This design was run with modified .lib files in place of the original ASAP7 PDK's. Gate delays, capacitances and power were changed (see the excerpt below), so these are not the results of the original ASAP7. The PDK's .lef, .gds and wire RC files are unchanged.

--- src/rtl/prefix_adder_pipe_pkg.sv ---
// Shared constants and the gp_cell prefix operator for the pipelined Sklansky adder.
// Flag bit positions index out_flags = {N,Z,C,V}.
package prefix_adder_pipe_pkg;

    localparam int LEN_DATA_DEF  = 32;
    localparam int LOG2_LEN_DATA = $clog2(LEN_DATA_DEF);

    localparam int NUM_FLAGS = 4;
    localparam int FLAG_N    = 3;
    localparam int FLAG_Z    = 2;
    localparam int FLAG_C    = 1;
    localparam int FLAG_V    = 0;

    // Returns {G, P} of the span formed by a high group followed by a lower group.
    function automatic logic [1:0] gp_cell(input logic g_hi, input logic p_hi,
                                           input logic g_lo, input logic p_lo);
        return {g_hi | (p_hi & g_lo), p_hi & p_lo};
    endfunction

endpackage

--- src/rtl/prefix_pipe_stage.sv ---
// Valid/ready register slice: holds one payload, accepts whenever empty or draining.
// Payload loads only on an accepted transfer, so idle data never moves.
module prefix_pipe_stage #(
    parameter int WIDTH = 8
) (
    input  logic             clk,
    input  logic             rst_n,
    input  logic             in_valid,
    output logic             in_ready,
    input  logic [WIDTH-1:0] in_data,
    output logic             out_valid,
    input  logic             out_ready,
    output logic [WIDTH-1:0] out_data
);

    logic             valid_q;
    logic [WIDTH-1:0] data_q;

    // valid/ready: a transfer happens on any rising edge where valid and ready are both high;
    // a producer holds valid and data steady until that edge.
    assign in_ready  = !valid_q || out_ready;
    assign out_valid = valid_q;
    assign out_data  = data_q;

    always_ff @(posedge clk or negedge rst_n) begin
        if (!rst_n) begin
            valid_q <= 1'b0;
            data_q  <= '0;
        end else if (in_ready) begin
            valid_q <= in_valid;
            if (in_valid) begin
                data_q <= in_data;
            end
        end
    end

endmodule

--- src/rtl/prefix_adder_pipe.sv ---
// Pipelined Sklansky prefix adder/subtractor with valid/ready on both sides.
// Define PREFIX_ADDER_FLAGS_EN to add the registered {N,Z,C,V} out_flags port.
module prefix_adder_pipe
    import prefix_adder_pipe_pkg::*;
#(
    parameter int          LEN_DATA  = LEN_DATA_DEF,
    parameter int unsigned PIPE_MASK = 32'b00100
) (
    input  logic                clk,
    input  logic                rst_n,
    input  logic                in_valid,
    output logic                in_ready,
    input  logic [LEN_DATA-1:0] in_a,
    input  logic [LEN_DATA-1:0] in_b,
    input  logic                in_sub,
    input  logic                in_cin,
    output logic                out_valid,
    input  logic                out_ready,
    output logic [LEN_DATA-1:0] out_sum,
    output logic                out_cout
`ifdef PREFIX_ADDER_FLAGS_EN
    ,
    output logic [NUM_FLAGS-1:0] out_flags
`endif
);

    localparam int LOG2 = $clog2(LEN_DATA);
`ifdef PREFIX_ADDER_FLAGS_EN
    localparam int SGN_W = 2;
    localparam int SO_W  = LEN_DATA + 1 + NUM_FLAGS;
`else
    localparam int SGN_W = 0;
    localparam int SO_W  = LEN_DATA + 1;
`endif
    // Payload layout: {[sign a, sign b'], cin, p, group P, group G}
    localparam int PW     = 3 * LEN_DATA + 1 + SGN_W;
    localparam int PG_LO  = LEN_DATA;
    localparam int P_LO   = 2 * LEN_DATA;
    localparam int CIN_IX = 3 * LEN_DATA;

    logic [LEN_DATA-1:0] b_eff;
    logic                cin_eff;
    logic [PW-1:0]       s0_d;

    assign b_eff   = in_sub ? ~in_b : in_b;
    assign cin_eff = in_sub | in_cin;
`ifdef PREFIX_ADDER_FLAGS_EN
    assign s0_d = {in_a[LEN_DATA-1], b_eff[LEN_DATA-1], cin_eff,
                   in_a ^ b_eff, in_a ^ b_eff, in_a & b_eff};
`else
    assign s0_d = {cin_eff, in_a ^ b_eff, in_a ^ b_eff, in_a & b_eff};
`endif

    logic          lv_valid [LOG2+1];
    logic          lv_ready [LOG2+1];
    logic [PW-1:0] lv_data  [LOG2+1];

    prefix_pipe_stage #(.WIDTH(PW)) u_s0 (
        .clk      (clk),
        .rst_n    (rst_n),
        .in_valid (in_valid),
        .in_ready (in_ready),
        .in_data  (s0_d),
        .out_valid(lv_valid[0]),
        .out_ready(lv_ready[0]),
        .out_data (lv_data[0])
    );

    for (genvar k = 0; k < LOG2; k++) begin : g_level
        logic [LEN_DATA-1:0] g_n;
        logic [LEN_DATA-1:0] pg_n;
        logic [PW-1:0]       lvl_d;

        // Upper half of each 2^(k+1) block absorbs the top bit of its lower half.
        for (genvar i = 0; i < LEN_DATA; i++) begin : g_bit
            if (((i >> k) % 2) == 1) begin : g_node
                localparam int J = ((i >> k) << k) - 1;
                assign {g_n[i], pg_n[i]} = gp_cell(lv_data[k][i], lv_data[k][PG_LO+i],
                                                   lv_data[k][J], lv_data[k][PG_LO+J]);
            end else begin : g_pass
                assign g_n[i]  = lv_data[k][i];
                assign pg_n[i] = lv_data[k][PG_LO+i];
            end
        end

        assign lvl_d = {lv_data[k][PW-1:P_LO], pg_n, g_n};

        if (((PIPE_MASK >> k) & 1) == 1) begin : g_reg
            prefix_pipe_stage #(.WIDTH(PW)) u_lvl (
                .clk      (clk),
                .rst_n    (rst_n),
                .in_valid (lv_valid[k]),
                .in_ready (lv_ready[k]),
                .in_data  (lvl_d),
                .out_valid(lv_valid[k+1]),
                .out_ready(lv_ready[k+1]),
                .out_data (lv_data[k+1])
            );
        end else begin : g_wire
            assign lv_valid[k+1] = lv_valid[k];
            assign lv_ready[k]   = lv_ready[k+1];
            assign lv_data[k+1]  = lvl_d;
        end
    end

    logic [LEN_DATA-1:0] grp_g;
    logic [LEN_DATA-1:0] grp_p;
    logic [LEN_DATA-1:0] p_bit;
    logic                c_in;
    logic [LEN_DATA:0]   carry;
    logic [LEN_DATA-1:0] sum_d;
    logic [SO_W-1:0]     so_d;
    logic [SO_W-1:0]     so_q;

    assign grp_g = lv_data[LOG2][LEN_DATA-1:0];
    assign grp_p = lv_data[LOG2][PG_LO +: LEN_DATA];
    assign p_bit = lv_data[LOG2][P_LO +: LEN_DATA];
    assign c_in  = lv_data[LOG2][CIN_IX];
    // Carry-in acts as g[-1]: c[i+1] = G[i:0] | P[i:0] & cin.
    assign carry = {grp_g | (grp_p & {LEN_DATA{c_in}}), c_in};
    assign sum_d = p_bit ^ carry[LEN_DATA-1:0];

`ifdef PREFIX_ADDER_FLAGS_EN
    logic                 sgn_a;
    logic                 sgn_b;
    logic [NUM_FLAGS-1:0] flags_d;

    assign sgn_a = lv_data[LOG2][CIN_IX+2];
    assign sgn_b = lv_data[LOG2][CIN_IX+1];

    always_comb begin
        flags_d         = '0;
        flags_d[FLAG_N] = sum_d[LEN_DATA-1];
        flags_d[FLAG_Z] = (sum_d == '0);
        flags_d[FLAG_C] = carry[LEN_DATA];
        flags_d[FLAG_V] = (sgn_a == sgn_b) && (sum_d[LEN_DATA-1] != sgn_a);
    end

    assign so_d      = {flags_d, carry[LEN_DATA], sum_d};
    assign out_flags = so_q[LEN_DATA+1 +: NUM_FLAGS];
`else
    assign so_d = {carry[LEN_DATA], sum_d};
`endif

    prefix_pipe_stage #(.WIDTH(SO_W)) u_so (
        .clk      (clk),
        .rst_n    (rst_n),
        .in_valid (lv_valid[LOG2]),
        .in_ready (lv_ready[LOG2]),
        .in_data  (so_d),
        .out_valid(out_valid),
        .out_ready(out_ready),
        .out_data (so_q)
    );

    assign out_sum  = so_q[LEN_DATA-1:0];
    assign out_cout = so_q[LEN_DATA];

endmodule

--- config.mk ---
export PLATFORM = asap7
export DESIGN_NAME = prefix_adder_pipe
export DESIGN_NICKNAME = d
export VERILOG_FILES = /design/src/rtl/prefix_adder_pipe_pkg.sv /design/src/rtl/prefix_pipe_stage.sv /design/src/rtl/prefix_adder_pipe.sv
export SDC_FILE = /design/constraint.sdc
export NUM_CORES = 1
export LEC_CHECK = 0
export CORE_MARGIN = 2.5
export CORE_UTILIZATION = 50
export CORNER = TC
export DETAILED_ROUTE_END_ITERATION = 10
export DONT_BUFFER_PORTS = 1
export PLACE_DENSITY = 0.65
export SYNTH_ARGS = -nofsm -noshare
export SYNTH_HDL_FRONTEND = slang
export SYNTH_HIERARCHICAL = 1
export SYNTH_MINIMUM_KEEP_SIZE = 0
export SYNTH_SLANG_ARGS = --single-unit
export TC_NLDM_LIB_FILES = /design/modified/asap7sc7p5t_AO_RVT_TT_nldm_211120.lib /design/modified/asap7sc7p5t_INVBUF_RVT_TT_nldm_220122.lib /design/modified/asap7sc7p5t_OA_RVT_TT_nldm_211120.lib /design/modified/asap7sc7p5t_SIMPLE_RVT_TT_nldm_211120.lib /design/modified/asap7sc7p5t_SEQ_RVT_TT_nldm_220123.lib
export TNS_END_PERCENT = 100
--- constraint.sdc ---
# times in ps, capacitances in fF
create_clock -name clk -period 260 [get_ports clk]
set_clock_uncertainty 5 [all_clocks]
set_input_delay 26 -clock clk [delete_from_list [all_inputs] [get_ports clk]]
set_output_delay 26 -clock clk [all_outputs]
set_load 0.5 [all_outputs]
--- asap7_excerpts/config.mk ---
# From asap7/config.mk (excerpt)
# A value set with ?= is a default, which the design's own settings replace.
export DONT_USE_CELLS          = *x1p*_ASAP7* *xp*_ASAP7*
export DONT_USE_CELLS          += SDF* ICG*
export IO_PLACER_H             ?= M4
export IO_PLACER_V             ?= M5
export MIN_ROUTING_LAYER       ?= M2
export MIN_CLK_ROUTING_LAYER   ?= M4
export MAX_ROUTING_LAYER       ?= M7
--- asap7_excerpts/tech.lef ---
# From asap7/lef/asap7_tech_1x_201209.lef (excerpt)
LAYER M2
  TYPE ROUTING ;
  DIRECTION HORIZONTAL ;
  WIDTH 0.018 ;
  PITCH 0.045 0.036 ;
END M2
LAYER M3
  TYPE ROUTING ;
  DIRECTION VERTICAL ;
  PITCH 0.036 ;
  WIDTH 0.018 ;
END M3
LAYER M4
  TYPE ROUTING ;
  DIRECTION HORIZONTAL ;
  PITCH 0.048 ;
  WIDTH 0.024 ;
END M4
LAYER M5
  TYPE ROUTING ;
  DIRECTION VERTICAL ;
  PITCH 0.048 ;
  WIDTH 0.024 ;
END M5
LAYER M6
  TYPE ROUTING ;
  DIRECTION HORIZONTAL ;
  PITCH 0.064 ;
  WIDTH 0.032 ;
END M6
LAYER M7
  TYPE ROUTING ;
  DIRECTION VERTICAL ;
  PITCH 0.064 ;
  WIDTH 0.032 ;
  TYPE ROUTING ;
  DIRECTION VERTICAL ;
END M7
# From asap7/lef/asap7sc7p5t_28_R_1x_220121a.lef (excerpt)
SITE asap7sc7p5t
  CLASS CORE ;
  SIZE 0.054 BY 0.270 ;
END asap7sc7p5t
--- asap7_excerpts/setRC.tcl ---
# From asap7/setRC.tcl (excerpt)
# kohm/um and fF/um, for estimates until the routed wires are extracted.
set_layer_rc -layer M2 -resistance 4.62311E-02 -capacitance 1.84542E-01
set_layer_rc -layer M3 -resistance 3.63251E-02 -capacitance 1.53955E-01
set_layer_rc -layer M4 -resistance 2.03083E-02 -capacitance 1.89434E-01
set_layer_rc -layer M5 -resistance 1.93005E-02 -capacitance 1.71593E-01
set_layer_rc -layer M6 -resistance 1.18619E-02 -capacitance 1.76146E-01
set_layer_rc -layer M7 -resistance 1.25311E-02 -capacitance 1.47030E-01
set_wire_rc -signal -resistance 3.23151E-02 -capacitance 1.73323E-01
set_wire_rc -clock -resistance 5.13971E-02 -capacitance 1.44549E-01
--- asap7_excerpts/modified/cells.lib ---
/* modified .lib (not the original values) */
/* An excerpt, not the whole library; the values are the modified ones that the flow read. Cells:
   for some kinds of gate, the type with the most total area after synthesis of the first run. It
   also covers part of the worst setup path after synthesis of the first run. Some of that path's
   arcs have their delay table, with only the index points near the path's slews and loads. Further
   tables are examples, with their first few index points only. All files have the units and
   conditions of the first. Everything else is left out. */
/* /design/modified/asap7sc7p5t_AO_RVT_TT_nldm_211120.lib (modified) */
library (asap7sc7p5t_AO_RVT_TT_nldm_211120) {
  delay_model : table_lookup;
  capacitive_load_unit (1,ff);
  leakage_power_unit : "1pW";
  time_unit : "1ps";
  voltage_unit : "1V";
  input_threshold_pct_fall : 50;
  input_threshold_pct_rise : 50;
  nom_voltage : 0.7;
  output_threshold_pct_fall : 50;
  output_threshold_pct_rise : 50;
  slew_lower_threshold_pct_fall : 10;
  slew_lower_threshold_pct_rise : 10;
  slew_upper_threshold_pct_fall : 90;
  slew_upper_threshold_pct_rise : 90;
  lu_table_template (delay_template_7x7_x1) {
    variable_1 : input_net_transition;
    variable_2 : total_output_net_capacitance;
  }
  power_lut_template (power_template_7x7_x1) {
    variable_1 : input_transition_time;
    variable_2 : total_output_net_capacitance;
  }
  cell (AO21x1_ASAP7_75t_R) {
    area : 0.08748;
    leakage_power () {
      value : 82.5064;
    }
    pin (Y) {
      direction : output;
      function : "(A1 * A2) + (B)";
      max_capacitance : 46.08;
      internal_power () {
        related_pin : "B";
        when : "(!A1 * !A2)";
        rise_power (power_template_7x7_x1) {
          index_1 ("5, 10, 20");
          index_2 ("0.72, 1.44");
          values ( \
            "0.075804, 0.0788445", \
            "0.072684, 0.0755528", \
            "0.069627, 0.0720448" \
          );
        }
      }
    }
    pin (A1) {
      direction : input;
      capacitance : 0.483742;
    }
    pin (A2) {
      direction : input;
      capacitance : 0.495917;
    }
    pin (B) {
      direction : input;
      capacitance : 0.496541;
    }
  }
  cell (AO21x2_ASAP7_75t_R) {
    area : 0.10206;
    pin (Y) {
      direction : output;
      function : "(A1 * A2) + (B)";
      max_capacitance : 92.16;
      timing () {
        related_pin : "A2";
        timing_sense : positive_unate;
        timing_type : combinational;
        cell_rise (delay_template_7x7_x1) {
          index_1 ("5, 10");
          index_2 ("1.44, 2.88, 5.76");
          values ( \
            "12.9736, 15.3208, 19.3839", \
            "13.9859, 16.328, 20.3961" \
          );
        }
      }
    }
    pin (A1) {
      direction : input;
      capacitance : 0.484015;
    }
    pin (A2) {
      direction : input;
      capacitance : 0.497466;
    }
    pin (B) {
      direction : input;
      capacitance : 0.498028;
    }
  }
}
/* /design/modified/asap7sc7p5t_INVBUF_RVT_TT_nldm_220122.lib (modified) */
library (asap7sc7p5t_INVBUF_RVT_TT_nldm_211120) {
  lu_table_template (delay_template_7x7_x1) {
    variable_1 : input_net_transition;
    variable_2 : total_output_net_capacitance;
  }
  cell (BUFx2_ASAP7_75t_R) {
    area : 0.0729;
    pin (Y) {
      direction : output;
      function : "A";
      max_capacitance : 92.16;
      timing () {
        related_pin : "A";
        timing_sense : positive_unate;
        timing_type : combinational;
        cell_fall (delay_template_7x7_x1) {
          index_1 ("5, 10, 20");
          index_2 ("1.44, 2.88");
          values ( \
            "11.4508, 13.341", \
            "12.4957, 14.3993", \
            "14.7773, 16.6278" \
          );
        }
      }
    }
    pin (A) {
      direction : input;
      capacitance : 0.544965;
    }
  }
  cell (BUFx6f_ASAP7_75t_R) {
    area : 0.1458;
    leakage_power () {
      value : 159.616;
    }
    pin (Y) {
      direction : output;
      function : "A";
      max_capacitance : 184.32;
    }
    pin (A) {
      direction : input;
      capacitance : 1.22693;
    }
  }
  cell (INVx1_ASAP7_75t_R) {
    area : 0.04374;
    leakage_power () {
      value : 22.5099;
    }
    pin (Y) {
      direction : output;
      function : "!A";
      max_capacitance : 46.08;
      timing () {
        related_pin : "A";
        timing_sense : negative_unate;
        timing_type : combinational;
        cell_rise (delay_template_7x7_x1) {
          index_1 ("5, 10");
          index_2 ("0.72, 1.44");
          values ( \
            "6.69994, 9.54601", \
            "8.43838, 11.2674" \
          );
        }
      }
    }
    pin (A) {
      direction : input;
      capacitance : 0.570334;
    }
  }
}
/* /design/modified/asap7sc7p5t_OA_RVT_TT_nldm_211120.lib (modified) */
library (asap7sc7p5t_OA_RVT_TT_nldm_211120) {
  lu_table_template (delay_template_7x7_x1) {
    variable_1 : input_net_transition;
    variable_2 : total_output_net_capacitance;
  }
  power_lut_template (power_template_7x7_x1) {
    variable_1 : input_transition_time;
    variable_2 : total_output_net_capacitance;
  }
  cell (OA211x2_ASAP7_75t_R) {
    area : 0.11664;
    leakage_power () {
      value : 87.1453;
    }
    pin (Y) {
      direction : output;
      function : "(A1 * B * C) + (A2 * B * C)";
      max_capacitance : 92.16;
      internal_power () {
        related_pin : "C";
        when : "(!A1 * A2 * B)";
        rise_power (power_template_7x7_x1) {
          index_1 ("5, 10");
          index_2 ("1.44, 2.88");
          values ( \
            "0.111295, 0.114951", \
            "0.110129, 0.113867" \
          );
        }
      }
    }
    pin (A1) {
      direction : input;
      capacitance : 0.351426;
    }
    pin (A2) {
      direction : input;
      capacitance : 0.372174;
    }
    pin (B) {
      direction : input;
      capacitance : 0.283545;
    }
    pin (C) {
      direction : input;
      capacitance : 0.291207;
    }
  }
  cell (OAI21x1_ASAP7_75t_R) {
    area : 0.11664;
    pin (Y) {
      direction : output;
      function : "(!A1 * !A2) + (!B)";
      max_capacitance : 46.08;
      timing () {
        related_pin : "A2";
        timing_sense : negative_unate;
        timing_type : combinational;
        cell_rise (delay_template_7x7_x1) {
          index_1 ("5, 10, 20");
          index_2 ("2.88, 5.76");
          values ( \
            "14.0975, 22.4638", \
            "15.1374, 23.5256", \
            "17.1421, 25.5376" \
          );
        }
      }
    }
    pin (A1) {
      direction : input;
      capacitance : 0.800928;
    }
    pin (A2) {
      direction : input;
      capacitance : 0.685798;
    }
    pin (B) {
      direction : input;
      capacitance : 0.900497;
    }
  }
}
/* /design/modified/asap7sc7p5t_SIMPLE_RVT_TT_nldm_211120.lib (modified) */
library (asap7sc7p5t_SIMPLE_RVT_TT_nldm_211120) {
  lu_table_template (delay_template_7x7_x1) {
    variable_1 : input_net_transition;
    variable_2 : total_output_net_capacitance;
  }
  cell (AND2x2_ASAP7_75t_R) {
    area : 0.08748;
    leakage_power () {
      value : 77.8887;
    }
    pin (Y) {
      direction : output;
      function : "(A * B)";
      max_capacitance : 92.16;
      timing () {
        related_pin : "A";
        timing_sense : positive_unate;
        timing_type : combinational;
        cell_rise (delay_template_7x7_x1) {
          index_1 ("5, 10, 20");
          index_2 ("1.44, 2.88");
          values ( \
            "15.6973, 18.5918", \
            "16.6758, 19.5616", \
            "18.5406, 21.4215" \
          );
        }
      }
    }
    pin (A) {
      direction : input;
      capacitance : 0.449493;
    }
    pin (B) {
      direction : input;
      capacitance : 0.489479;
    }
  }
  cell (NAND2x1_ASAP7_75t_R) {
    area : 0.08748;
    leakage_power () {
      value : 45.6178;
    }
    pin (Y) {
      direction : output;
      function : "(!A) + (!B)";
      max_capacitance : 46.08;
      timing () {
        related_pin : "A";
        timing_sense : negative_unate;
        timing_type : combinational;
        cell_rise (delay_template_7x7_x1) {
          index_1 ("5, 10, 20");
          index_2 ("0.72, 1.44");
          values ( \
            "9.6507, 12.4074", \
            "11.246, 14.0932", \
            "14.6482, 17.4417" \
          );
        }
      }
    }
    pin (A) {
      direction : input;
      capacitance : 0.693128;
    }
    pin (B) {
      direction : input;
      capacitance : 0.693232;
    }
  }
  cell (NOR2x1_ASAP7_75t_R) {
    area : 0.08748;
    leakage_power () {
      value : 39.3901;
    }
    pin (Y) {
      direction : output;
      function : "(!A * !B)";
      max_capacitance : 46.08;
      timing () {
        related_pin : "A";
        timing_sense : negative_unate;
        timing_type : combinational;
        cell_rise (delay_template_7x7_x1) {
          index_1 ("5, 10");
          index_2 ("0.72, 1.44, 2.88");
          values ( \
            "5.31779, 6.92535, 10.0923", \
            "6.17932, 7.79957, 10.9829" \
          );
        }
      }
    }
    pin (A) {
      direction : input;
      capacitance : 0.690938;
    }
    pin (B) {
      direction : input;
      capacitance : 0.701854;
    }
  }
  cell (OR2x2_ASAP7_75t_R) {
    area : 0.08748;
    pin (Y) {
      direction : output;
      function : "(A) + (B)";
      max_capacitance : 92.16;
      timing () {
        related_pin : "B";
        timing_sense : positive_unate;
        timing_type : combinational;
        cell_fall (delay_template_7x7_x1) {
          index_1 ("5, 10");
          index_2 ("1.44, 2.88, 5.76");
          values ( \
            "21.1484, 24.3475, 29.6219", \
            "22.4118, 25.5959, 30.8917" \
          );
        }
      }
    }
    pin (A) {
      direction : input;
      capacitance : 0.400306;
    }
    pin (B) {
      direction : input;
      capacitance : 0.411404;
    }
  }
  cell (OR3x1_ASAP7_75t_R) {
    area : 0.08748;
    leakage_power () {
      value : 46.4297;
    }
    pin (Y) {
      direction : output;
      function : "(A) + (B) + (C)";
      max_capacitance : 46.08;
    }
    pin (A) {
      direction : input;
      capacitance : 0.467292;
    }
    pin (B) {
      direction : input;
      capacitance : 0.436919;
    }
    pin (C) {
      direction : input;
      capacitance : 0.437145;
    }
  }
  cell (TIEHIx1_ASAP7_75t_R) {
    area : 0.04374;
    leakage_power () {
      value : 0.605015;
    }
    pin (H) {
      direction : output;
      function : "1";
    }
  }
  cell (XOR2x2_ASAP7_75t_R) {
    area : 0.16038;
    leakage_power () {
      value : 136.398;
    }
    pin (Y) {
      direction : output;
      function : "(A * !B) + (!A * B)";
      max_capacitance : 92.16;
      timing () {
        related_pin : "A";
        timing_sense : positive_unate;
        timing_type : combinational;
        when : "!B";
        cell_rise (delay_template_7x7_x1) {
          index_1 ("5, 10, 20");
          index_2 ("1.44, 2.88, 5.76");
          values ( \
            "13.8864, 16.2415, 20.2777", \
            "14.6136, 16.967, 21.0032", \
            "15.962, 18.3044, 22.3265" \
          );
        }
      }
    }
    pin (A) {
      direction : input;
      capacitance : 0.828753;
    }
    pin (B) {
      direction : input;
      capacitance : 0.874828;
    }
  }
}
/* /design/modified/asap7sc7p5t_SEQ_RVT_TT_nldm_220123.lib (modified) */
library (asap7sc7p5t_SEQ_RVT_TT_nldm_220123) {
  lu_table_template (delay_template_7x7) {
    variable_1 : input_net_transition;
    variable_2 : total_output_net_capacitance;
  }
  power_lut_template (passive_power_template_7x1) {
    variable_1 : input_transition_time;
  }
  cell (DFFASRHQNx1_ASAP7_75t_R) {
    area : 0.37908;
    leakage_power () {
      value : 201.988;
    }
    pin (QN) {
      direction : output;
      function : "IQN";
      max_capacitance : 46.08;
      timing () {
        related_pin : "CLK";
        timing_sense : non_unate;
        timing_type : rising_edge;
        cell_fall (delay_template_7x7) {
          index_1 ("5, 10");
          index_2 ("2.88, 5.76");
          values ( \
            "34.2802, 41.1291", \
            "35.1622, 42.011" \
          );
        }
      }
    }
    pin (CLK) {
      direction : input;
      capacitance : 0.351803;
      internal_power () {
        when : "(!D * !RESETN * !SETN * !QN)";
        rise_power (passive_power_template_7x1) {
          index_1 ("5, 10");
          values ( \
            "0.18157, 0.179593" \
          );
        }
      }
    }
    pin (D) {
      direction : input;
      capacitance : 0.426876;
    }
    pin (RESETN) {
      direction : input;
      capacitance : 0.56224;
    }
    pin (SETN) {
      direction : input;
      capacitance : 0.820382;
    }
    ff (IQN,IQNN) {
      clear : "!SETN";
      clocked_on : "CLK";
      next_state : "!D";
      preset : "!RESETN";
    }
  }
}
(results with the modified .lib)
# Use of the excerpt's cells after synthesis of the first run
[synth_cell_usage] cell="DFFASRHQNx1" n=230 total_area_um2=87.188
[synth_cell_usage] cell="OA211x2" n=228 total_area_um2=26.594
[synth_cell_usage] cell="AO21x1" n=182 total_area_um2=15.921
[synth_cell_usage] cell="XOR2x2" n=88 total_area_um2=14.113
[synth_cell_usage] cell="INVx1" n=250 total_area_um2=10.935
[synth_cell_usage] cell="AO21x2" n=96 total_area_um2=9.798
[synth_cell_usage] cell="BUFx6f" n=38 total_area_um2=5.540
[synth_cell_usage] cell="BUFx2" n=71 total_area_um2=5.176
[synth_cell_usage] cell="AND2x2" n=44 total_area_um2=3.849
[synth_cell_usage] cell="OR3x1" n=20 total_area_um2=1.750
[synth_cell_usage] cell="NAND2x1" n=10 total_area_um2=0.875
[synth_cell_usage] cell="OAI21x1" n=4 total_area_um2=0.467
[synth_cell_usage] cell="OR2x2" n=4 total_area_um2=0.350
[synth_cell_usage] cell="NOR2x1" n=2 total_area_um2=0.175
[synth_cell_usage] cell="TIEHIx1" n=3 total_area_um2=0.131
[synth_cell_usage] cell="types not in the excerpt (11)" n=78 total_area_um2=8.588
[synth_cell_usage] cell="total" n=1348 total_area_um2=191.450

# Cell delays on the worst setup path before layout of the first run
# OpenSTA, ideal clock, no wires.
[synth_launch] path_kind="reg-to-reg" launch_clk_at_ps=0.0
[synth_path_arcs] cell="DFFASRHQNx1" pins="CLK to QN" edges="rise to fall" input_slew_ps=0.0 load_cap_fF=4.23 cell_delay_ps=36.6 t_out_ps=36.6
[synth_path_arcs] cell="OR2x2" pins="A to Y" edges="fall to fall" input_slew_ps=23.8 load_cap_fF=0.64 cell_delay_ps=24.4 t_out_ps=61.0
[synth_path_arcs] cell="BUFx3" pins="A to Y" edges="fall to fall" input_slew_ps=8.1 load_cap_fF=1.92 cell_delay_ps=11.4 t_out_ps=72.5
[synth_path_arcs] cell="BUFx6f" pins="A to Y" edges="fall to fall" input_slew_ps=5.7 load_cap_fF=5.59 cell_delay_ps=11.3 t_out_ps=83.8
[synth_path_arcs] cell="OR2x2" pins="B to Y" edges="fall to fall" input_slew_ps=6.8 load_cap_fF=0.54 cell_delay_ps=19.6 t_out_ps=103.4
[synth_path_arcs] cell="BUFx2" pins="A to Y" edges="fall to fall" input_slew_ps=7.6 load_cap_fF=1.92 cell_delay_ps=12.6 t_out_ps=116.0
[synth_path_arcs] cell="BUFx6f" pins="A to Y" edges="fall to fall" input_slew_ps=7.0 load_cap_fF=5.59 cell_delay_ps=11.6 t_out_ps=127.6
[synth_path_arcs] cell="OAI21x1" pins="A2 to Y" edges="fall to rise" input_slew_ps=6.8 load_cap_fF=4.50 cell_delay_ps=19.2 t_out_ps=146.8
[synth_path_arcs] cell="BUFx6f" pins="A to Y" edges="rise to rise" input_slew_ps=34.3 load_cap_fF=7.15 cell_delay_ps=16.6 t_out_ps=163.4
[synth_path_arcs] cell="BUFx6f" pins="A to Y" edges="rise to rise" input_slew_ps=9.6 load_cap_fF=4.97 cell_delay_ps=11.2 t_out_ps=174.6
[synth_path_arcs] cell="AO21x2" pins="A2 to Y" edges="rise to rise" input_slew_ps=7.2 load_cap_fF=0.43 cell_delay_ps=11.8 t_out_ps=186.3
[synth_path_end] arrival_ps=186.3 required_time_ps=245.7 setup_slack_ps=59.4

(results with the modified .lib)
==> results.md, run 1 <==
- CP endpoint kind: primary output
- Largest net degree at the start of global routing: 229
- Worst-Margin Slew: ~180 ps
- Largest cells by area after synthesis: DFFASRHQNx1 (46%), OA211x2 (14%), AO21x1 (8.3%), XOR2x2 (7.4%), INVx1 (5.7%)
- Die Ht: ~25 um
- WP data arrival: 192 ps
- Detail Placement HPWL: 2690 um
- Share of the synthesized area in the top cell type: 0.455
- Syn_area_per_cell: between 0.1 and 0.15 um2
- Top delay family on crit path: simple AND/OR/NAND/NOR gates
- Total die area: just over 600 um2
- RD Place Congestion: roughly 0.55
- Global route hottest layer: M2
- Yosys reg bits: 230
- Final setup viols: 0
- RSZ-0062 raised after global routing: no
- M2 Usage GRT: 0.215
- Worst reg2reg path endpoint: u_so/out_data[26]
- Clock Path Buffers: 3
- # DRC: 0
- Peak VDD IR: roughly 3.6 mV
- Worst EP required: 229 ps
- Synth top cells by count: INVx1 (250), DFFASRHQNx1 (230), OA211x2 (228), AO21x1 (182), AO21x2 (96)
- Total GRT Usage: 0.0736
- Yosys cell types: 26
- Num rows: 71
- First-pass GRT wire length: approximately 6000 um
- Post-route ant nets: 0
- Hold Path Sink: u_s0/out_data[14]
- Antenna fix cells: 0
- Core Area: approximately 370 um2
- Cells after Synth: roughly 1300
- Max Fclk: 4.49 GHz
- Worst-path maximum fanout: 28
- Final WL: slightly below 4000 um
- Setup TNS: 0 ps
- Dominant synthesized flop cell: DFFASRHQNx1
- Synth async-reset ratio: 1.00
- Post-route minimum period: approximately 220 ps
- Initial core utilization: 0.512
- Worst hold path class: primary input to register
- Lkg Pwr: roughly 0.081 uW
- Share of cells above drive strength 1: 0.368
- Hold Startpoint: in_valid
- Max_cap viols: 0
- Area Overhead vs Synth: 6.54%
- CTS tree: built
- Yosys warns: 35
- Pwr/cell area: around 13000 nW/um2
- Worst R2R Path Depth: 7
- Ordered list of cells on the worst path: OR2x2 -> OR2x2 -> BUFx3 -> OR2x2
- Synthesized area: around 190 um2
- Worst slew margin: 0.448
- GR Layer Usage M4: 0.0255
- Critical Path Source Type: register
- Most frequent cell after synthesis: INVx1
- M3 GRT Util: 0.110
- Number of stages on the worst setup path: 4
- CP bufs+invs: 1
- Fillers: 1989
- Vias per cell: about 7.5
- Leading area contributor after synthesis: DFFASRHQNx1
- CTS H-Tree Depth: 1
- Vias post-DR: around 13000
- Number of port buffers: 0
- Routed wire per std cell: around 2.3 um
- Drt pass-1 iters: 4
- Fin nets: between 1500 and 2000
- DR iter-0 viols: 536
- FF-to-FF setup slack: about 62 ps
- Vias in the first global route: between 10000 and 15000
- Run status: finished, final reports clean
- Io pins: 105
- Final hold violation count: 0
- Register clock-pin slew on the reported worst setup and hold paths: between 9 and 10 ps
- CP max stage delay: ~29 ps
- Slew Limit Fails: 0
- Area after DPL: about 190 um2
- Seq/Total Area, Yosys: 0.455
- Clock Root Buffer: BUFx4
- Design area: 204 um2
- Worst path most repeated cell: OR2x2
- Num Clock Sinks: 230
- Final worst-path cycle share: 0.857
- GRT overflow: 0
- TritonCTS buffer count: 25
- Critical path start-end classification: register to primary output
- CP max-delay cell: DFFASRHQNx1
- Worst Hold Depth: 3
- RR Startpoint: g_level[2].g_reg.u_lvl/out_data[55]
- Die Width: roughly 25 um
- Clock latency on the worst-skew pair: 58 ps
==> what timing repair did <==
| item | CTS | global route |
|---|---|---|
| setup buffers | 0 | 0 |
| endpoints found under the hold margin | 361 | 23 |
| hold buffers | 38 | 7 |
==> power by group <==
group	leakage, uW	internal, uW	total (uW)	switching [uW]
clock network	0.00281	432	730	299
logic	0.0517	514	1030	518
registers	0.0264	808	869	60.9
total	0.0809	1750	2630	878
==> cell type report <==
class                           instances  area, um2  area share
Timing Repair Buffer                   60       5.16      0.0253
Sequential cell                       230       87.2       0.427
Inverter                              250       10.9      0.0536
Tap cell                              142       4.14      0.0203
Tie cell                              230       10.1      0.0493
Clock buffer                           38       5.50      0.0269
Multi-Input combinational cell        743       81.0       0.397
==> registers in the layout (all words and copies together), names as in the netlist <==
register / cells
g_level.g_reg.u_lvl/out_data: 97
u_s0/out_data: 97
u_so/out_data: 33
g_level.g_reg.u_lvl/out_valid: 1
u_s0/out_valid: 1
u_so/out_valid: 1
==> cells by family (layout without fill, tap and decap cells) <==
family                 Yosys count  count (layout)  synth area share
other                            3             230          0.000685
buffers and inverters          372             348             0.121
flip-flops                     230             230             0.455
AO/OA/AOI/OAI                  524             524             0.285
XOR/XNOR                        89              89            0.0746
AND/OR/NAND/NOR                130             130            0.0635
==> metrics by stage <==
step	std cells	setup WS (ps)	util	hold WS [ps]	total power [uW]
2_1_floorplan	1575	59.4	-	10.2	1820
3_3_place_gp	1609	71.2	0.521	24.5	1860
3_5_place_dp	1609	67.1	0.521	22.8	1870
4_1_cts	1685	34.6	0.543	0.0996	2640
5_1_grt	1693	26.9	0.546	0.327	2760
6_report	1693	37.2	0.546	2.11	2630
==> metal layers <==
| metal | part of all wire | wire length (um) |
|---|---|---|
| M2 | 0.47 | 1800 |
| M3 | 0.38 | 1470 |
| M4 | 0.13 | 486 |
| M5 | 0.026 | 100 |
| M6 | 0 | 0 |
| M7 | 0 | 0 |
==> tightest hold or removal path, delay by kind of cell <==
family | cells | cell delay, ps
AOI/OAI and AO/OA | 2 | 21
buffers and inverters | 1 | 22
==> placed cells by master (no fill, tap or decap), types with 2 or more instances in the layout <==
cell type	count
OR2x2	4
AO21x2	96
OA21x2	6
OAI21x1	4
DFFASRHQNx1	230
BUFx3	13
NOR2x1	2
AND4x1	6
TIEHIx1	230
AND2x2	44
BUFx2	52
BUFx5	2
BUFx10	3
OA211x2	228
AO21x1	182
OR3x1	20
BUFx8	23
AO221x1	8
OR5x1	7
NAND2x1	10
AND3x1	25
OR4x1	6
BUFx4	3
NAND2x2	5
XOR2x2	88
INVx1	250
==> worst max path at each step <==
stage	endpoint	slack, ps	startpoint
3_3_place_gp	u_so/out_data[24]	71	g_level[2].g_reg.u_lvl/out_data[96]
5_1_grt	in_ready	27	u_so/out_valid
2_1_floorplan	u_s0/out_data[63]	59	u_so/out_valid
6_report	in_ready	37	u_so/out_valid
3_5_place_dp	u_so/out_data[26]	67	g_level[2].g_reg.u_lvl/out_data[55]
4_1_cts	in_ready	35	u_so/out_valid
Power figures use the tool's default switching activity.
==> run 2, diff against run 1 <==
--- a/config.mk
+++ b/config.mk
@@ -5,6 +5,7 @@
 export SDC_FILE = /design/constraint.sdc
 export NUM_CORES = 1
 export LEC_CHECK = 0
+export ABC_AREA = 1
 export CORE_MARGIN = 2.5
 export CORE_UTILIZATION = 50
 export CORNER = TC
(results with the modified .lib)
==> results.md, run 2 <==
- Worst reg2reg path endpoint: u_s0/out_data[72]
- Pwr/cell area: roughly 13000 nW/um2
- Max Fclk: 4.05 GHz
- # DRC: 0
- Worst-Margin Slew: 726 ps
- Seq/Total Area, Yosys: 0.379
- Number of port buffers: 0
- Most frequent cell after synthesis: NOR2x1
- Critical path start-end classification: primary input to async pin
- Worst hold path class: primary input to register
- Synth top cells by count: NOR2x1 (401), INVx1 (292), NOR3x1 (257), DFFASRHQNx1 (230), NOR2x2 (107)
- Most frequent cells in the layout: NOR2x1 (401), INVx1 (292), NOR3x1 (257)
- Synth async-reset ratio: 1.00
- Non-filler cells, final: a little over 2000
- CTS H-Tree Depth: 1
- Synthesized area: 230 um2
- Inst Count DP: a little under 2000
- Lkg Pwr: a little under 0.08 uW
- Largest cells by area after synthesis: DFFASRHQNx1 (38%), NOR3x1 (18%), NOR2x1 (15%), NOR2x2 (6.8%), INVx1 (5.6%)
- Final WL: about 4000 um
- Register clock-pin slew on the reported worst setup and hold paths: between 9 and 10 ps
- Detail Placement HPWL: between 2000 and 3000 um
- RD Place Congestion: about 0.52
- CTS tree: built
- Fin nets: a little under 2000
- Io pins: between 100 and 150
- Run status: finished with violations
- Num Clock Sinks: 230
- Worst path most repeated cell: BUFx2
- Vias per cell: between 6 and 7
- Worst Hold Depth: 4
- Int Pwr: between 2000 and 2500 uW
- Clock latency on the worst-skew pair: slightly below 50 ps
- Net switching fraction of the power: 0.377
- Hold Startpoint: in_a[16]
- TritonCTS buffer count: 14
- Antenna fix cells: 0
- DR WL M4: 342 um
- Clock Path Buffers: 3
- Share of the synthesized area in the top cell type: 0.379
- Initial core utilization: 0.511
- Yosys reg bits: 230
- CP endpoint kind: async pin
- Worst R2R Path Depth: 10
- CP max stage delay: 27 ps
- Final worst-path cycle share: 0.949
- Slew Limit Fails: around 180
- Drt pass-1 iters: 4
- First-pass GRT wire length: about 6300 um
- Area Overhead vs Synth: 8.88%
- Total die area: between 600 and 700 um2
- Yosys warns: 35
- Share of cells above drive strength 1: 0.189
- Logic pwr share: 0.467
- Leading area contributor after synthesis: DFFASRHQNx1
- Post-route minimum period: between 200 and 250 ps
- Clock Root Buffer: BUFx8
- Worst-path maximum fanout: 230
- WP data arrival: 303 ps
- Largest net degree at the start of global routing: 231
- Hold Path Sink: u_s0/out_data[16]
- CP max-delay cell: BUFx8
- Dominant synthesized flop cell: DFFASRHQNx1
- Failing checks: max-slew violations
- Worst EP required: about 320 ps
- Final hold violation count: 0
- Total GRT Usage: 0.0677
- Setup bufs post-CTS: 0
- RR Startpoint: u_so/out_valid
- M2 WL: ~2000 um
- Most common cell after layout, fill and taps aside: NOR2x1
- Worst slew margin: -1.27
- Setup TNS: 0 ps
- Core Area: about 450 um2
- Vias in the first global route: approximately 11000
- Critical Path Source Type: primary input
- Num rows: just under 80
- NetSw: about 1200 uW
- DR iter-0 viols: ~280
- Post-route ant nets: 0
- FF-to-FF setup slack: around 45 ps
- Cells after Synth: 1631
- GRT overflow: 0
- Routed wire per std cell: slightly below 2 um
- Ordered list of cells on the worst path: BUFx2 -> BUFx2 -> BUFx8
- Fraction of power consumed by sequential logic: 0.298
- Clock power share: 0.234
- Vias post-DR: approximately 13000
- Die Ht: 26.4 um
- WL M3: roughly 1600 um
- Yosys cell types: 23
- Die Width: 26.4 um
- Max_cap viols: 0
- Final setup viols: 0
- Peak VDD IR: around 5.5 mV
- Syn_area_per_cell: between 0.1 and 0.15 um2
- RSZ-0062 raised after global routing: no
run 2: cell families after synthesis:
logic type | Yosys count | synth area share
simple gates | 847 | 0.433
buf+inv | 381 | 0.0894
flops | 230 | 0.379
compound gates | 89 | 0.0403
xor+xnor | 81 | 0.0574
other cells | 3 | 0.000571
run 2: per-layer routing:
| layer | track usage | vias up | part of all wire |
|---|---|---|---|
| M4 | 0.0199 | 51 | 0.086 |
| M5 | 0.0109 | 4 | 0.020 |
| M7 | 0 | - | 0 |
| M6 | 0 | 0 | 0 |
| M3 | 0.108 | 474 | 0.40 |
| M1 | - | 5140 | - |
| M2 | 0.196 | 7135 | 0.49 |
run 2: worst max-delay path: cells and delay by family:
family                 cells  cell delay, ps
buffers and inverters      3              45
run 2: power groups by stage:
stage | clock (uW) | combinational [uW] | sequential [uW]
after detailed placement | 0 | 1490 | 989
after global placement | 0 | 1480 | 986
after CTS | 784 | 1550 | 980
after floorplan | 0 | 1380 | 983
after global routing | 814 | 1650 | 990
final | 771 | 1540 | 981
run 2: repair_timing:
item                       in CTS  in global routing
hold endpoints to repair      328                  1
setup endpoints to repair       0                  0
hold buffers                   86                  1
run 2: worst max path at each step:
stage                         from           endpoint  slack, ps  cells past startpoint
finish                       rst_n  u_s0/out_data[39]         13                      3
global route        u_so/out_valid           in_ready         34                      7
CTS                 u_so/out_valid           in_ready         42                      7
detailed placement  u_so/out_valid  u_s0/out_data[90]         73                      9
global placement    u_so/out_valid  u_s0/out_data[91]         75                      9
floorplan           u_so/out_valid  u_s0/out_data[63]        100                      9
run 2: final cells by class:
class	instances	area [um2]
clock buffer	22	5.23
clock inverter	1	0.0729
fill	2363	200
inverter	297	13.2
multi-input combinational	1017	122
sequential	230	87.2
tap	156	4.55
tie	230	10.1
timing repair buffer	100	8.05
run 2: through the flow:
step                hold slack, ps  area, um2  power, uW  setup WS [ps]   util
floorplan                     10.2        240       2370           99.9      -
global route                  1.24        250       3450           33.9  0.556
CTS                          0.139        250       3320           42.3  0.556
detailed placement            22.6        239       2480           73.2  0.530
global placement              22.7        239       2470           75.0  0.530
finish                        2.44        250       3290           13.2  0.556
==> run 3, diff against run 2 <==
--- a/config.mk
+++ b/config.mk
@@ -12,6 +12,7 @@
 export DETAILED_ROUTE_END_ITERATION = 10
 export DONT_BUFFER_PORTS = 1
 export PLACE_DENSITY = 0.65
+export REMOVE_ABC_BUFFERS = 1
 export SYNTH_ARGS = -nofsm -noshare
 export SYNTH_HDL_FRONTEND = slang
 export SYNTH_HIERARCHICAL = 1
(results with the modified .lib)
==> results.md, run 3 (same netlist as run 2, synthesis figures left out) <==
- Setup TNS: 0 ps
- Final setup viols: 0
- DR iter-0 viols: a little under 200
- Antenna fix cells: 0
- Fin nets: around 2000
- Core Area: between 400 and 500 um2
- Num Clock Sinks: 230
- Routed wire per std cell: roughly 1.9 um
- Worst EP required: between 200 and 250 ps
- Net switching fraction of the power: 0.376
- RSZ-0062 raised after global routing: no
- Tot Pwr: between 3000 and 4000 uW
- Peak VDD IR: roughly 6 mV
- First-pass GRT wire length: about 6300 um
- Most common cell after layout, fill and taps aside: NOR2x1
- Lkg Pwr: slightly below 0.08 uW
- CP endpoint kind: primary output
- Most frequent cells in the layout: NOR2x1 (401), INVx1 (292), NOR3x1 (257)
- Worst path most repeated cell: NOR2x2
- Slew Limit Fails: 0
- Io pins: 105
- WP data arrival: 212 ps
- Final worst-path cycle share: 0.936
- Logic pwr share: 0.467
- Post-route ant nets: 0
- Setup bufs post-CTS: 0
- Worst-Margin Slew: 227 ps
- # DRC: 0
- Max Fclk: around 4 GHz
- Worst slew margin: 0.290
- Fraction of power consumed by sequential logic: 0.300
- CP max-delay cell: DFFASRHQNx1
- Ordered list of cells on the worst path: NOR2x2 -> BUFx2 -> INVx2 -> NOR2x2 -> INVx1 -> NOR2x2 -> BUFx6f -> INVx1
- Clock Path Buffers: 3
- Clock Root Buffer: BUFx8
- Largest net degree at the start of global routing: around 230
- Detail Placement HPWL: about 2600 um
- Util after Layout: 0.557
- CP max stage delay: ~31 ps
- Drt pass-1 iters: 3
- Register clock-pin slew on the reported worst setup and hold paths: slightly below 10 ps
- Vias in the first global route: 12200
- CTS H-Tree Depth: 1
- Total GRT Usage: 0.0681
- Clock latency on the worst-skew pair: 50 ps
- Initial core utilization: 0.511
- Area after DPL: between 200 and 250 um2
- Int Pwr: slightly above 2000 uW
- Worst hold path class: primary input to register
- Worst-path maximum fanout: 49
- RD Place Congestion: 0.540
- Run status: finished, final reports clean
- Post-route minimum period: roughly 240 ps
- Non-filler cells, final: ~2100
- Die Width: between 20 and 30 um
- GRT overflow: 0
- TritonCTS buffer count: 14
- Total die area: ~700 um2
- Final hold violation count: 0
- Share of cells above drive strength 1: 0.188
- Pwr/cell area: 13000 nW/um2
- Final WL: between 3000 and 4000 um
- Area Overhead vs Synth: 8.99%
- Num rows: 78
- Vias per cell: 6.28
- Design area: between 200 and 300 um2
- Vias post-DR: between 10000 and 15000
- Hold_buf cts: 77
- Die Ht: 26.4 um
- Clock power share: 0.234
- Inst Count DP: between 1500 and 2000
- Critical Path Source Type: register
- NetSw: 1230 uW
- CTS tree: built
- Max_cap viols: 0
- Number of port buffers: 0
- Critical path start-end classification: register to primary output
-- run 3: changes by cell type in the layout (fill, tap and decap cells not counted), sizes merged --
cell / previous run / this run
BUF: 122 / 121
-- run 3: layout make-up --
cell class | instances | area, um2
tie cells | 230 | 10.1
flip-flops and latches | 230 | 87.2
well taps | 156 | 4.55
inverters | 297 | 13.2
repair buffers | 99 | 8.43
clock buffers | 22 | 5.10
clock inverters | 1 | 0.0729
fillers | 2419 | 200
multi-input cells | 1017 | 122
-- run 3: critical path, delay by kind of cell (launching register included) --
| family | cells | cell delay, ps |
|---|---|---|
| and+or+nand+nor | 3 | 32 |
| DFF | 1 | 31 |
| buffers and inverters | 5 | 89 |
-- run 3: stage by stage --
stage               hold slack, ps  setup WS [ps]
finish                        2.38           16.6
global route                 0.463           8.92
CTS                        0.00602           15.4
detailed placement            24.1           72.3
global placement              27.5           73.6
floorplan                     10.2           -233
-- run 3: final timing paths --
check,cells after the start,slack (ps),from,end
max,8,17,u_so/out_valid,in_ready
min,4,2,in_a[11],u_s0/out_data[11]
max reg2reg,10,49,u_so/out_valid,u_s0/out_data[67]
min reg2reg,3,31,u_s0/out_data[27],u_s0/out_data[27]
max in group asynchronous,5,152,rst_n,u_s0/out_data[51]
min in group asynchronous,4,7,rst_n,u_s0/out_data[12]
-- run 3: power groups by stage --
stage / sequential, uW / combinational (uW) / clock, uW
floorplan: 983 / 1320 / 0
global placement: 989 / 1470 / 0
detailed placement: 991 / 1490 / 0
CTS: 983 / 1540 / 772
global route: 991 / 1630 / 803
finish: 980 / 1520 / 763
-- run 3: routing by layer --
metal / track usage / vias to the layer above / part of all wire / routed length [um]
M4: 0.0152 / 86 / 0.070 / 278
M7: 0 / - / 0 / 0
M1: - / 5132 / - / -
M6: 0 / 0 / 0 / 0
M3: 0.145 / 389 / 0.51 / 2010
M2: 0.157 / 7286 / 0.39 / 1560
M5: 0.0120 / 0 / 0.029 / 113
